--- config.mk ---
export PLATFORM = ihp-sg13g2
export DESIGN_NAME = pmem_arbiter
export DESIGN_NICKNAME = d
export VERILOG_FILES = /design/src/rtl/pmem_arbiter.sv
export SDC_FILE = /design/constraint.sdc
export NUM_CORES = 1
export LEC_CHECK = 0
export BUFFER_PORTS_ARGS = -buffer_cell sg13g2_buf_1
export CORE_AREA = 24 24 429 432
export DETAILED_ROUTE_END_ITERATION = 7
export DIE_AREA = 0 0 453 456
export RECOVER_POWER = 25
export SETUP_SLACK_MARGIN = 0.3
export SYNTH_ARGS = -nofsm -noshare
export SYNTH_HDL_FRONTEND = slang
export SYNTH_SLANG_ARGS = --single-unit
export TNS_END_PERCENT = 10
--- constraint.sdc ---
create_clock -name clk -period 1.5 [get_ports clk]
set_clock_uncertainty 0.15 [all_clocks]
set_input_delay 0.15 -clock clk [delete_from_list [all_inputs] [get_ports clk]]
set_output_delay 0.15 -clock clk [all_outputs]
set_load 0.01 [all_outputs]
--- src/rtl/pmem_arbiter.sv ---
// pmem_arbiter
//   Two-client arbiter in front of physical memory. It merges I-cache line
//   fills and D-cache fills/write-backs onto the single line port of memory.
//   Only one memory transaction is in flight at a time. Grants alternate
//   round-robin when both clients request together. The winner's address and
//   write data are latched at grant. The memory response is routed only to the
//   client that holds the grant.
//
// Ports
//   clk, rst                    clock; synchronous active-high reset
//   i_read, i_address           I-cache line read request (held until i_resp)
//   i_resp, i_rdata             I-cache one-cycle completion and fill data
//   d_read, d_write, d_address  D-cache request (held until d_resp)
//   d_wdata                     D-cache write-back data
//   d_resp, d_rdata             D-cache one-cycle completion and fill data
//   pmem_read, pmem_write       memory strobes (decoded from registered state)
//   pmem_address, pmem_wdata    registered copy of the granted request
//   pmem_resp, pmem_rdata       memory one-cycle completion and read data
module pmem_arbiter #(
  parameter int ADDR_W = 16,
  parameter int LINE_W = 256
) (
  input  logic              clk,
  input  logic              rst,
  input  logic              i_read,
  input  logic [ADDR_W-1:0] i_address,
  output logic              i_resp,
  output logic [LINE_W-1:0] i_rdata,
  input  logic              d_read,
  input  logic              d_write,
  input  logic [ADDR_W-1:0] d_address,
  input  logic [LINE_W-1:0] d_wdata,
  output logic              d_resp,
  output logic [LINE_W-1:0] d_rdata,
  output logic              pmem_read,
  output logic              pmem_write,
  output logic [ADDR_W-1:0] pmem_address,
  output logic [LINE_W-1:0] pmem_wdata,
  input  logic              pmem_resp,
  input  logic [LINE_W-1:0] pmem_rdata
);

  typedef enum logic [1:0] {
    IDLE    = 2'd0,
    GRANT_I = 2'd1,
    GRANT_D = 2'd2,
    RECOVER = 2'd3
  } state_t;

  state_t state, state_next;

  logic last_grant_d;  // 1 when the most recent grant went to the D-cache
  logic wr_lat;        // latched transaction type of the current D grant
  logic d_req;
  logic grant_i;
  logic grant_d;

  assign d_req = d_read | d_write;

  // NOTE: every signal driven here gets a default first, so no path through
  // the case statement can leave a value unassigned and infer a latch.
  always_comb begin
    state_next = state;
    grant_i    = 1'b0;
    grant_d    = 1'b0;
    unique case (state)
      IDLE: begin
        // D wins when it is the only requester, or on a tie when I was
        // served last. Otherwise I wins whenever it is requesting.
        if (d_req && (!i_read || !last_grant_d)) begin
          grant_d    = 1'b1;
          state_next = GRANT_D;
        end else if (i_read) begin
          grant_i    = 1'b1;
          state_next = GRANT_I;
        end
      end
      GRANT_I, GRANT_D: begin
        if (pmem_resp) state_next = RECOVER;
      end
      RECOVER: state_next = IDLE;  // memory needs one idle cycle after resp
      default: state_next = IDLE;
    endcase
  end

  // NOTE: sequential state is updated with non-blocking assignments, so every
  // flop samples pre-edge values regardless of the order of the statements.
  always_ff @(posedge clk) begin
    if (rst) state <= IDLE;
    else     state <= state_next;
  end

  // Request capture happens only on the grant edge. Later changes on the
  // client address and data lines are ignored until the next grant.
  // NOTE: the wide address and data registers are reset explicitly, because
  // they drive module outputs that must read zero straight out of reset.
  always_ff @(posedge clk) begin
    if (rst) begin
      pmem_address <= '0;
      pmem_wdata   <= '0;
      wr_lat       <= 1'b0;
      last_grant_d <= 1'b0;
    end else if (grant_d) begin
      pmem_address <= d_address;
      pmem_wdata   <= d_wdata;
      wr_lat       <= d_write;  // a write-back wins when read and write are both high
      last_grant_d <= 1'b1;
    end else if (grant_i) begin
      pmem_address <= i_address;
      wr_lat       <= 1'b0;
      last_grant_d <= 1'b0;
    end
  end

  // The strobes are pure decodes of registered state, so they stay stable for
  // the whole grant and can never be high together.
  assign pmem_read  = (state == GRANT_I) || ((state == GRANT_D) && !wr_lat);
  assign pmem_write = (state == GRANT_D) && wr_lat;

  // A completion that arrives while reset is asserted is abandoned.
  assign i_resp  = (state == GRANT_I) && pmem_resp && !rst;
  assign d_resp  = (state == GRANT_D) && pmem_resp && !rst;
  assign i_rdata = i_resp ? pmem_rdata : '0;
  assign d_rdata = d_resp ? pmem_rdata : '0;

endmodule

==> results of run 1 <==
## path summary, 6_finish.rpt
path                       start         endpoint  slack [ns]
setup / recovery        state[1]     i_rdata[206]       -0.18
hold / removal         pmem_resp         state[0]        0.10
setup reg to reg        state[0]  pmem_address[1]       -0.02
hold reg to reg   pmem_wdata[62]   pmem_wdata[62]        0.14
## through the flow
step	instance area, µm²	setup WS (ns)	util, %	setup TNS (ns)	cells
after CTS	49000	-0.186	30.0	-70.90	3891
after floorplan	29700	0.410	-	0	2078
after global placement	40800	-0.163	24.9	-41.99	3542
final	51400	-0.180	31.4	-37.34	3906
after detailed placement	40800	-0.140	24.9	-26.66	3547
after global routing	51400	-0.288	31.4	-105.69	3904
## cell usage after synthesis
library cell  count
and2_1          514
buf_8            79
a21oi_1         273
nand2b_1          3
o21ai_1           2
or2_1             1
dfrbpq_1        276
and3_1            1
nand3_1           1
nand2_1         531
tiehi             1
inv_1            17
nor2_1            5
a221oi_1         16
nor3_1            1
a21oi_2           2
nor2b_1           1
nor2_2            1
buf_1            30
buf_2            22
buf_4            22
buf_16            2
a21o_1            1
a22oi_1           1
## layer usage
layer	vias up	global-route usage (%)	part of all wire [%]
Metal1	9865	-	-
Metal4	187	2.18	9.0
Metal5	-	0.0955	0.89
Metal2	10300	25.0	47
Metal3	1395	17.1	43
## flip-flops by register name, indices dropped and copies added, names as in the netlist
signal / cells
last_grant_d: 1
pmem_address: 16
pmem_wdata: 256
state: 2
wr_lat: 1
## critical path, delay by kind of cell, from the launching register on
family / cells / cell delay [ns]
buf+inv: 7 / 0.62
flops: 1 / 0.19
simple gates: 3 / 0.29
## cell families after synthesis
logic type | synth area share [%]
AO/OA/AOI/OAI | 10.0
flip-flops | 48.8
other | 0.0262
buffers and inverters | 10.0
AND/OR/NAND/NOR | 31.2
## what timing repair did
| action | 4_1_cts | 5_1_grt |
|---|---|---|
| pin swaps | 4 | 11 |
| setup buffers | 3 | 11 |
| endpoints found under the setup margin | 790 | 792 |
| hold buffers | 290 | 0 |
| resized for setup | 382 | 411 |
| hold endpoints to repair | 274 | 0 |
## power by group
group	internal, mW	switching (mW)
combinational	4.90	5.93
clock	4.80	2.41
sequential	12.3	0.598
total	22.0	8.94
## cell type report
cell class / count / area [µm²] / area share, %
Sequential cell: 276 / 13500 / 26.3
Clock inverter: 1 / 5.44 / 0.0106
Timing Repair Buffer: 1929 / 22000 / 42.8
Multi-Input combinational cell: 1354 / 11600 / 22.5
Inverter: 17 / 92.5 / 0.180
Tie cell: 276 / 2000 / 3.89
Antenna cell: 3 / 16.3 / 0.0318
Clock buffer: 50 / 2250 / 4.37
==> impl_metrics.json, run 1 <==
{
  "path_clk_slew_ns": 0.03,
  "yosysTopAreaCellShare_pct": 48.8,
  "crit_arrival_ns": 1.38,
  "grt_pass1_vias": 21000,
  "slowest_stage": "dfrbpq_2",
  "wl_metal3_mm": 80.7,
  "rsz0062_at_grt": "true",
  "maxSlewViolCount": 0,
  "cts_buffer_depth": 3,
  "area_growth_pct": 85.5,
  "vdd_ir_drop_max_v": 0.0190,
  "pwr_density_cell_nw_per_um2": 601,
  "min_path_type": "primary input to flip-flop",
  "slowest_delay_ns": 0.19,
  "fin_nets": 4448,
  "drc": 0,
  "std_cell_rows": 107,
  "die_x_um": 453,
  "routed_via_density": 5.58,
  "cts_tree": "done",
  "fillers": 10600,
  "synthesis.area_um2": 27700,
  "worstPathMaxFanout": 8,
  "hpwl_mm": 159,
  "ys_seq_area_share_pct": 48.8,
  "worstPathRequired_ns": 1.20,
  "start_util_pct": 16.9,
  "grt_pass1_wl_mm": 231,
  "core_um2": 164000,
  "ys_ff_latch": 276,
  "yosys-top-cells-area": "dfrbpq_1 49%, and2_1 17%, nand2_1 14%, a21oi_1 8.9%, buf_8 6.7%",
  "drv_fanout": 0,
  "via_count": 21800,
  "layout_common_cells": "937 x buf_1, 526 x nand2_1, 464 x and2_1",
  "synth_area_leader_cell": "dfrbpq_1",
  "maxCapViolations": 0,
  "first_iter_violations": 2116,
  "layout_commonest_cell": "buf_1",
  "p_total_mw": 30.9,
  "slew_headroom_pct": 80.6,
  "pin_count": 1338,
  "wl_metal2_mm": 86.9,
  "portBuffers": 1337,
  "crit_top_cell": "buf_8",
  "fin_crit_sh_pct": 112,
  "post_route_cells_drive_above_1_share_pct": 21.0,
  "synth_area_per_cell_um2": 15.4,
  "setup_slack_ns": -0.180,
  "place_congestion": 0.781,
  "route.metal4.wl_mm": 16.7,
  "violations": "setup timing",
  "cts_sinks": 276,
  "cp-start-kind": "flip-flop",
  "cts_root_buffer": "buf_16",
  "synth_cell_type_count": 24,
  "hold_depth": 4,
  "grt_max_degree": 10,
  "syn_inst": 1803,
  "wl_per_cell_um": 47.6,
  "whs_ns": 0.101,
  "tap_cells": 0,
  "cts_inserted_buffers": 44,
  "chipHeight_um": 456,
  "clk_latency_ns": 0.27,
  "firstDrtPassIters": 5,
  "track_usage_pct": 10.9,
  "hold_violations": 0,
  "setup_viol": 485,
  "r2r_cells": 9,
  "die_area_um2": 207000,
  "drt-total-wl_mm": 186,
  "status": "finished, violations left",
  "grt-ovfl-total": 0,
  "crit_chain": "nand2b_1 -> buf_8 -> nor2_2 -> buf_8 -> buf_16 -> buf_8 -> buf_8 -> buf_2 -> and2_1 -> buf_8",
  "p_leak_nw": 7510,
  "htreeDepth": 3,
  "worst_pin_slew_ns": 0.487,
  "antenna_found_initial": 17,
  "end_kind": "output pin",
  "period_needed_ns": 1.68,
  "ant_nets": 0,
  "yosys_warnings": 1,
  "max_freq_ghz": 0.595,
  "critical_path_class": "flip-flop to output pin"
}
No activity file was read; power rests on OpenSTA's default activity.
==> inputs of run 2 (changes only) <==
- clock period: 1.5 -> 1.4 ns (I/O delays scaled with it)
==> run 2 against run 1 <==
Effect of this change: the flow still finishes with violations (setup timing); cell count shrank 0.36%; count of clock-buffer cells in the layout unchanged; non-clock buffer count shrank 12; first-iteration DRC count down 13%; utilization is 0.18 points lower; combinational power increased by 6%; global-route usage rose by 0.071 points; worst setup slack worse by 0.041 ns.
==> impl_metrics.json, run 2 (synthesis results as in run 1) <==
{
  "status": "finished, violations left",
  "violations": "setup timing",
  "firstDrtPassIters": 5,
  "cts_sinks": 276,
  "fillers": 10800,
  "drt-total-wl_mm": 185,
  "regMostFlops": "pmem_wdata",
  "via_count": 21600,
  "reg_top3": "pmem_wdata (256), pmem_address (16), state (2)",
  "wl_per_cell_um": 47.6,
  "path_clk_slew_ns": 0.03,
  "antenna_found_initial": 11,
  "grt-ovfl-total": 0,
  "place_congestion": 0.787,
  "portBuffers": 1337,
  "period_needed_ns": 1.62,
  "start_util_pct": 16.9,
  "worstPathRequired_ns": 1.11,
  "critPathTopFamily": "buffers and inverters",
  "path_buf_inv": 6,
  "comb_power_share_pct": 34.8,
  "slowest_delay_ns": 0.18,
  "crit_chain": "nand2b_2 -> buf_8 -> nor2_2 -> buf_8 -> buf_16 -> buf_16 -> buf_8 -> and2_1 -> buf_8",
  "worstPathMaxFanout": 8,
  "hpwl_mm": 159,
  "hold_violations": 0,
  "core_um2": 164000,
  "fin_crit_sh_pct": 116,
  "layout_common_cells": "939 x buf_1, 524 x nand2_1, 464 x and2_1",
  "post_route_cells_drive_above_1_share_pct": 20.7,
  "p_sw_share_pct": 28.9,
  "cts_buffer_depth": 3,
  "grt_pass1_vias": 21100,
  "track_usage_pct": 10.9,
  "wl_metal3_mm": 80.5,
  "vdd_ir_drop_max_v": 0.0190,
  "largest_reg_flops": 256,
  "slew_headroom_pct": 89.1,
  "std_cell_rows": 107,
  "grt_pass1_wl_mm": 233,
  "crit_top_cell": "buf_8",
  "p_leak_nw": 7500,
  "ant_nets": 0,
  "pwr-share-seq_pct": 41.8,
  "cts_root_buffer": "buf_16",
  "die_x_um": 453,
  "first_iter_violations": 1834,
  "setup_slack_ns": -0.221,
  "drv_fanout": 0,
  "tap_cells": 0,
  "slowest_stage": "dfrbpq_2",
  "pwr_density_cell_nw_per_um2": 645,
  "detailedPlace.worstSlack_ns": -0.243,
  "routed_via_density": 5.55,
  "crit_arrival_ns": 1.33,
  "layout_commonest_cell": "buf_1",
  "maxCapViolations": 0,
  "chipHeight_um": 456,
  "max_freq_ghz": 0.617,
  "min_path_type": "primary input to flip-flop",
  "pin_count": 1338,
  "cts_inserted_buffers": 44,
  "drc": 0,
  "die_area_um2": 207000,
  "area_growth_pct": 84.4,
  "p_switching_mw": 9.53,
  "critical_path_class": "flip-flop to output pin",
  "utilization_pct": 31.2,
  "clk_latency_ns": 0.27,
  "route.metal4.wl_mm": 16.8,
  "htreeDepth": 3,
  "cp-start-kind": "flip-flop",
  "rsz0062_at_grt": "true",
  "clkPwrFrac_pct": 23.4,
  "maxSlewViolCount": 0,
  "p_int_mw": 23.5,
  "fin_nets": 4436,
  "end_kind": "output pin",
  "grt_max_degree": 9,
  "worst_pin_slew_ns": 0.272,
  "wl_metal2_mm": 86.5,
  "cts_tree": "done",
  "setup_viol": 536
}
## run 2: tightest hold or removal path: cells and delay by family
kind | cells | cell delay [ns]
AO/OA/AOI/OAI | 2 | 0.13
buffers and inverters | 2 | 0.21
## run 2: power by group through the flow
stage / combinational (mW) / clock [mW] / sequential, mW
after global routing: 12.4 / 8.11 / 13.9
final: 11.5 / 7.72 / 13.8
after floorplan: 5.00 / 0 / 14.1
after CTS: 10.7 / 7.82 / 13.7
after detailed placement: 9.77 / 0 / 13.8
after global placement: 9.70 / 0 / 13.8
## run 2: layout make-up
cell class / count / area, µm² / share of cell area (%)
repair buffers: 1917 / 21700 / 42.4
clock buffers: 50 / 2250 / 4.39
tie cells: 276 / 2000 / 3.92
inverters: 17 / 92.5 / 0.181
diodes: 1 / 5.44 / 0.0106
multi-input cells: 1354 / 11600 / 22.6
clock inverters: 1 / 5.44 / 0.0106
flip-flops and latches: 276 / 13500 / 26.5
## run 2: repair_timing
action / 4_1_cts / 5_1_grt
hold buffers: 289 / 0
pin swaps: 3 / 6
setup buffers: 7 / 3
endpoints found under the setup margin: 792 / 804
hold endpoints to repair: 273 / 0
gates resized for setup: 340 / 381
## run 2: metal layers
layer,part of all wire (%),GRT usage (%)
Metal4,9.1,2.73
Metal2,47,24.7
Metal5,0.83,0.189
Metal3,43,17.0
## run 2: worst paths after layout
check	to	slack, ns	startpoint	cells after the start
worst max-delay path	i_rdata[56]	-0.22	state[1]	9
worst max register to register	pmem_address[1]	-0.11	state[0]	9
worst min-delay path	state[1]	0.1	pmem_resp	4
worst min register to register	pmem_wdata[192]	0.14	pmem_wdata[192]	2
## run 2: metrics by stage
step | cell area [µm²] | hold WS [ns] | TNS [ns] | instances | power, mW
after global placement | 41000 | 0.134 | -50.55 | 3537 | 23.5
after CTS | 49400 | 0.0460 | -127.22 | 3888 | 32.3
after floorplan | 29700 | 0.0958 | 0 | 2078 | 19.1
final | 51100 | 0.0979 | -72.66 | 3892 | 33.0
after global routing | 51100 | 0.0729 | -162.43 | 3892 | 34.4
after detailed placement | 41000 | 0.138 | -44.84 | 3541 | 23.6
==> inputs of run 3 (changes only) <==
- BUFFER_PORTS_ARGS: -buffer_cell sg13g2_buf_1 -> default
- DONT_BUFFER_PORTS: default -> 1
==> run 3 against run 2 <==
Effect of this change: the run ends with hold timing, fanout limit, setup timing unresolved; count of clock-buffer cells in the layout did not move; utilization fell by 6.4 points; first-iteration DRC count fell by 1.9%; wire length fell by 5.1%; die area did not move; sequential cell count did not move; cell count fell by 32%; worst hold slack got worse by 0.19 ns; largest power group unchanged.
==> impl_metrics.json, run 3 (synthesis results as in run 1) <==
{
  "ff_latch_area_um2": 13500,
  "p_total_mw": 31.0,
  "status": "finished, violations left",
  "die_x_um": 453,
  "multi_input_area_um2": 11700,
  "chipHeight_um": 456,
  "drc": 0,
  "cts_buffer_depth": 3,
  "hpwl_mm": 150,
  "violations": "hold timing, fanout limit, setup timing",
  "fin_nets": 3158,
  "reg_top3": "pmem_wdata (256), pmem_address (16), state (2)",
  "cts_inserted_buffers": 44,
  "worstPathMaxFanout": 8,
  "end_kind": "output pin",
  "die_area_um2": 207000,
  "portBuffers": 0,
  "period_needed_ns": 1.95,
  "clk_latency_ns": 0.28,
  "pwr_density_cell_nw_per_um2": 763,
  "setup_viol": 543,
  "utilization_pct": 24.8,
  "htreeDepth": 3,
  "cts_sinks": 276,
  "hold_violations": 29,
  "setup_slack_ns": -0.553,
  "core_um2": 164000,
  "cp-start-kind": "flip-flop",
  "pin_count": 1338,
  "routed_via_density": 6.44,
  "fillers": 11100,
  "tap_cells": 0,
  "layout_common_cells": "531 x nand2_1, 380 x and2_1, 291 x dlygate4sd3_1",
  "cp.depth": 16,
  "hold_depth": 2,
  "track_usage_pct": 10.4,
  "std_cell_rows": 107,
  "crit_top_cell": "buf_16",
  "ant_nets": 0,
  "firstDrtPassIters": 5,
  "path_clk_slew_ns": 0.03,
  "post_route_cells_drive_above_1_share_pct": 16.9,
  "min_path_type": "primary input to flip-flop",
  "whs_ns": -0.0935,
  "grt_pass1_vias": 16000,
  "slew_headroom_pct": 76.5,
  "first_iter_violations": 1800,
  "via_count": 17100,
  "cts_tree": "done",
  "drv_fanout": 5,
  "slowest_delay_ns": 0.17,
  "max_freq_ghz": 0.512,
  "critPathTopFamily": "buffers and inverters",
  "start_util_pct": 16.9,
  "area_growth_pct": 46.6,
  "grt_pass1_wl_mm": 214,
  "worst_pin_slew_ns": 0.590,
  "worstPathRequired_ns": 1.11,
  "regMostFlops": "pmem_wdata",
  "largest_reg_flops": 256,
  "place_congestion": 0.891,
  "slowest_stage": "dfrbpq_1",
  "maxSlewViolCount": 0,
  "fin_crit_sh_pct": 140,
  "p_leak_nw": 8060,
  "maxCapViolations": 0,
  "layout_commonest_cell": "nand2_1",
  "grt_max_degree": 279,
  "crit_chain": "nand2b_1 -> nor2_2 -> buf_8 -> buf_16 -> buf_16 -> buf_16 -> buf_16 -> buf_16 -> buf_16 -> buf_16 -> buf_16 -> buf_16 -> buf_16 -> buf_16 -> buf_16 -> and2_2",
  "rsz0062_at_grt": "true",
  "cts_root_buffer": "buf_16",
  "drt-total-wl_mm": 176,
  "critical_path_class": "flip-flop to output pin",
  "r2r_cells": 9,
  "path_buf_inv": 13,
  "antenna_found_initial": 31,
  "wl_per_cell_um": 66.2,
  "grt-ovfl-total": 0,
  "vdd_ir_drop_max_v": 0.0168,
  "crit_arrival_ns": 1.66
}
[run 3: changes by cell type in the layout (fill, tap and decap cells not counted), sizes merged]
cell         change
antennanp       +42
buf           -1280
dlygate4sd3      +2
[run 3: final timing paths]
path / start / end / slack [ns]
setup / recovery: state[1] / i_rdata[206] / -0.55
hold / removal: rst / pmem_wdata[65] / -0.09
setup reg to reg: state[1] / pmem_wdata[144] / -0.13
hold reg to reg: pmem_wdata[89] / pmem_wdata[89] / 0.15
[run 3: layer usage]
layer,vias to the layer above,track usage [%],wire length (µm),part of all wire [%]
Metal3,1269,16.3,77400,44
Metal1,7298,-,-,-
Metal4,241,2.38,14200,8.1
Metal5,-,0.257,2220,1.3
Metal2,8303,23.2,82000,47
[run 3: final cells by class]
type                       instances  share of cell area (%)
clock buffer                      50                    5.52
inverter                          17                   0.228
multi-input combinational       1354                    28.7
sequential                       276                    33.3
tie                              276                    4.93
timing repair buffer             639                    26.8
clock inverter                     1                  0.0134
antenna                           43                   0.576
[run 3: timing repair]
| action | 4_1_cts | 5_1_grt |
|---|---|---|
| endpoints found under the setup margin | 792 | 794 |
| gates cloned | 0 | 3 |
| hold buffers | 290 | 2 |
| hold endpoints to repair | 275 | 77 |
| pin swaps | 57 | 13 |
| gates resized for setup | 235 | 43 |
| setup buffers | 15 | 6 |
[run 3: power breakdown]
group | total [mW] | internal, mW | switching [mW]
clock | 7.80 | 5.14 | 2.65
combinational | 8.24 | 3.82 | 4.42
sequential | 15.0 | 13.2 | 1.83
[run 3: per-stage QoR]
stage                     cell area (µm²)  hold slack, ns  cells  worst slack (ns)  setup TNS (ns)
final                               40700         -0.0935   2656            -0.553         -147.03
after global routing                40500         -0.0425   2627            -0.760         -268.66
after floorplan                     29700          0.0958   2078             0.316               0
after detailed placement            31700          0.0997   2245             -1.85         -403.87
after global placement              31700          0.0970   2241             -1.56         -281.54
after CTS                           40000          -0.214   2601            -0.830         -298.56
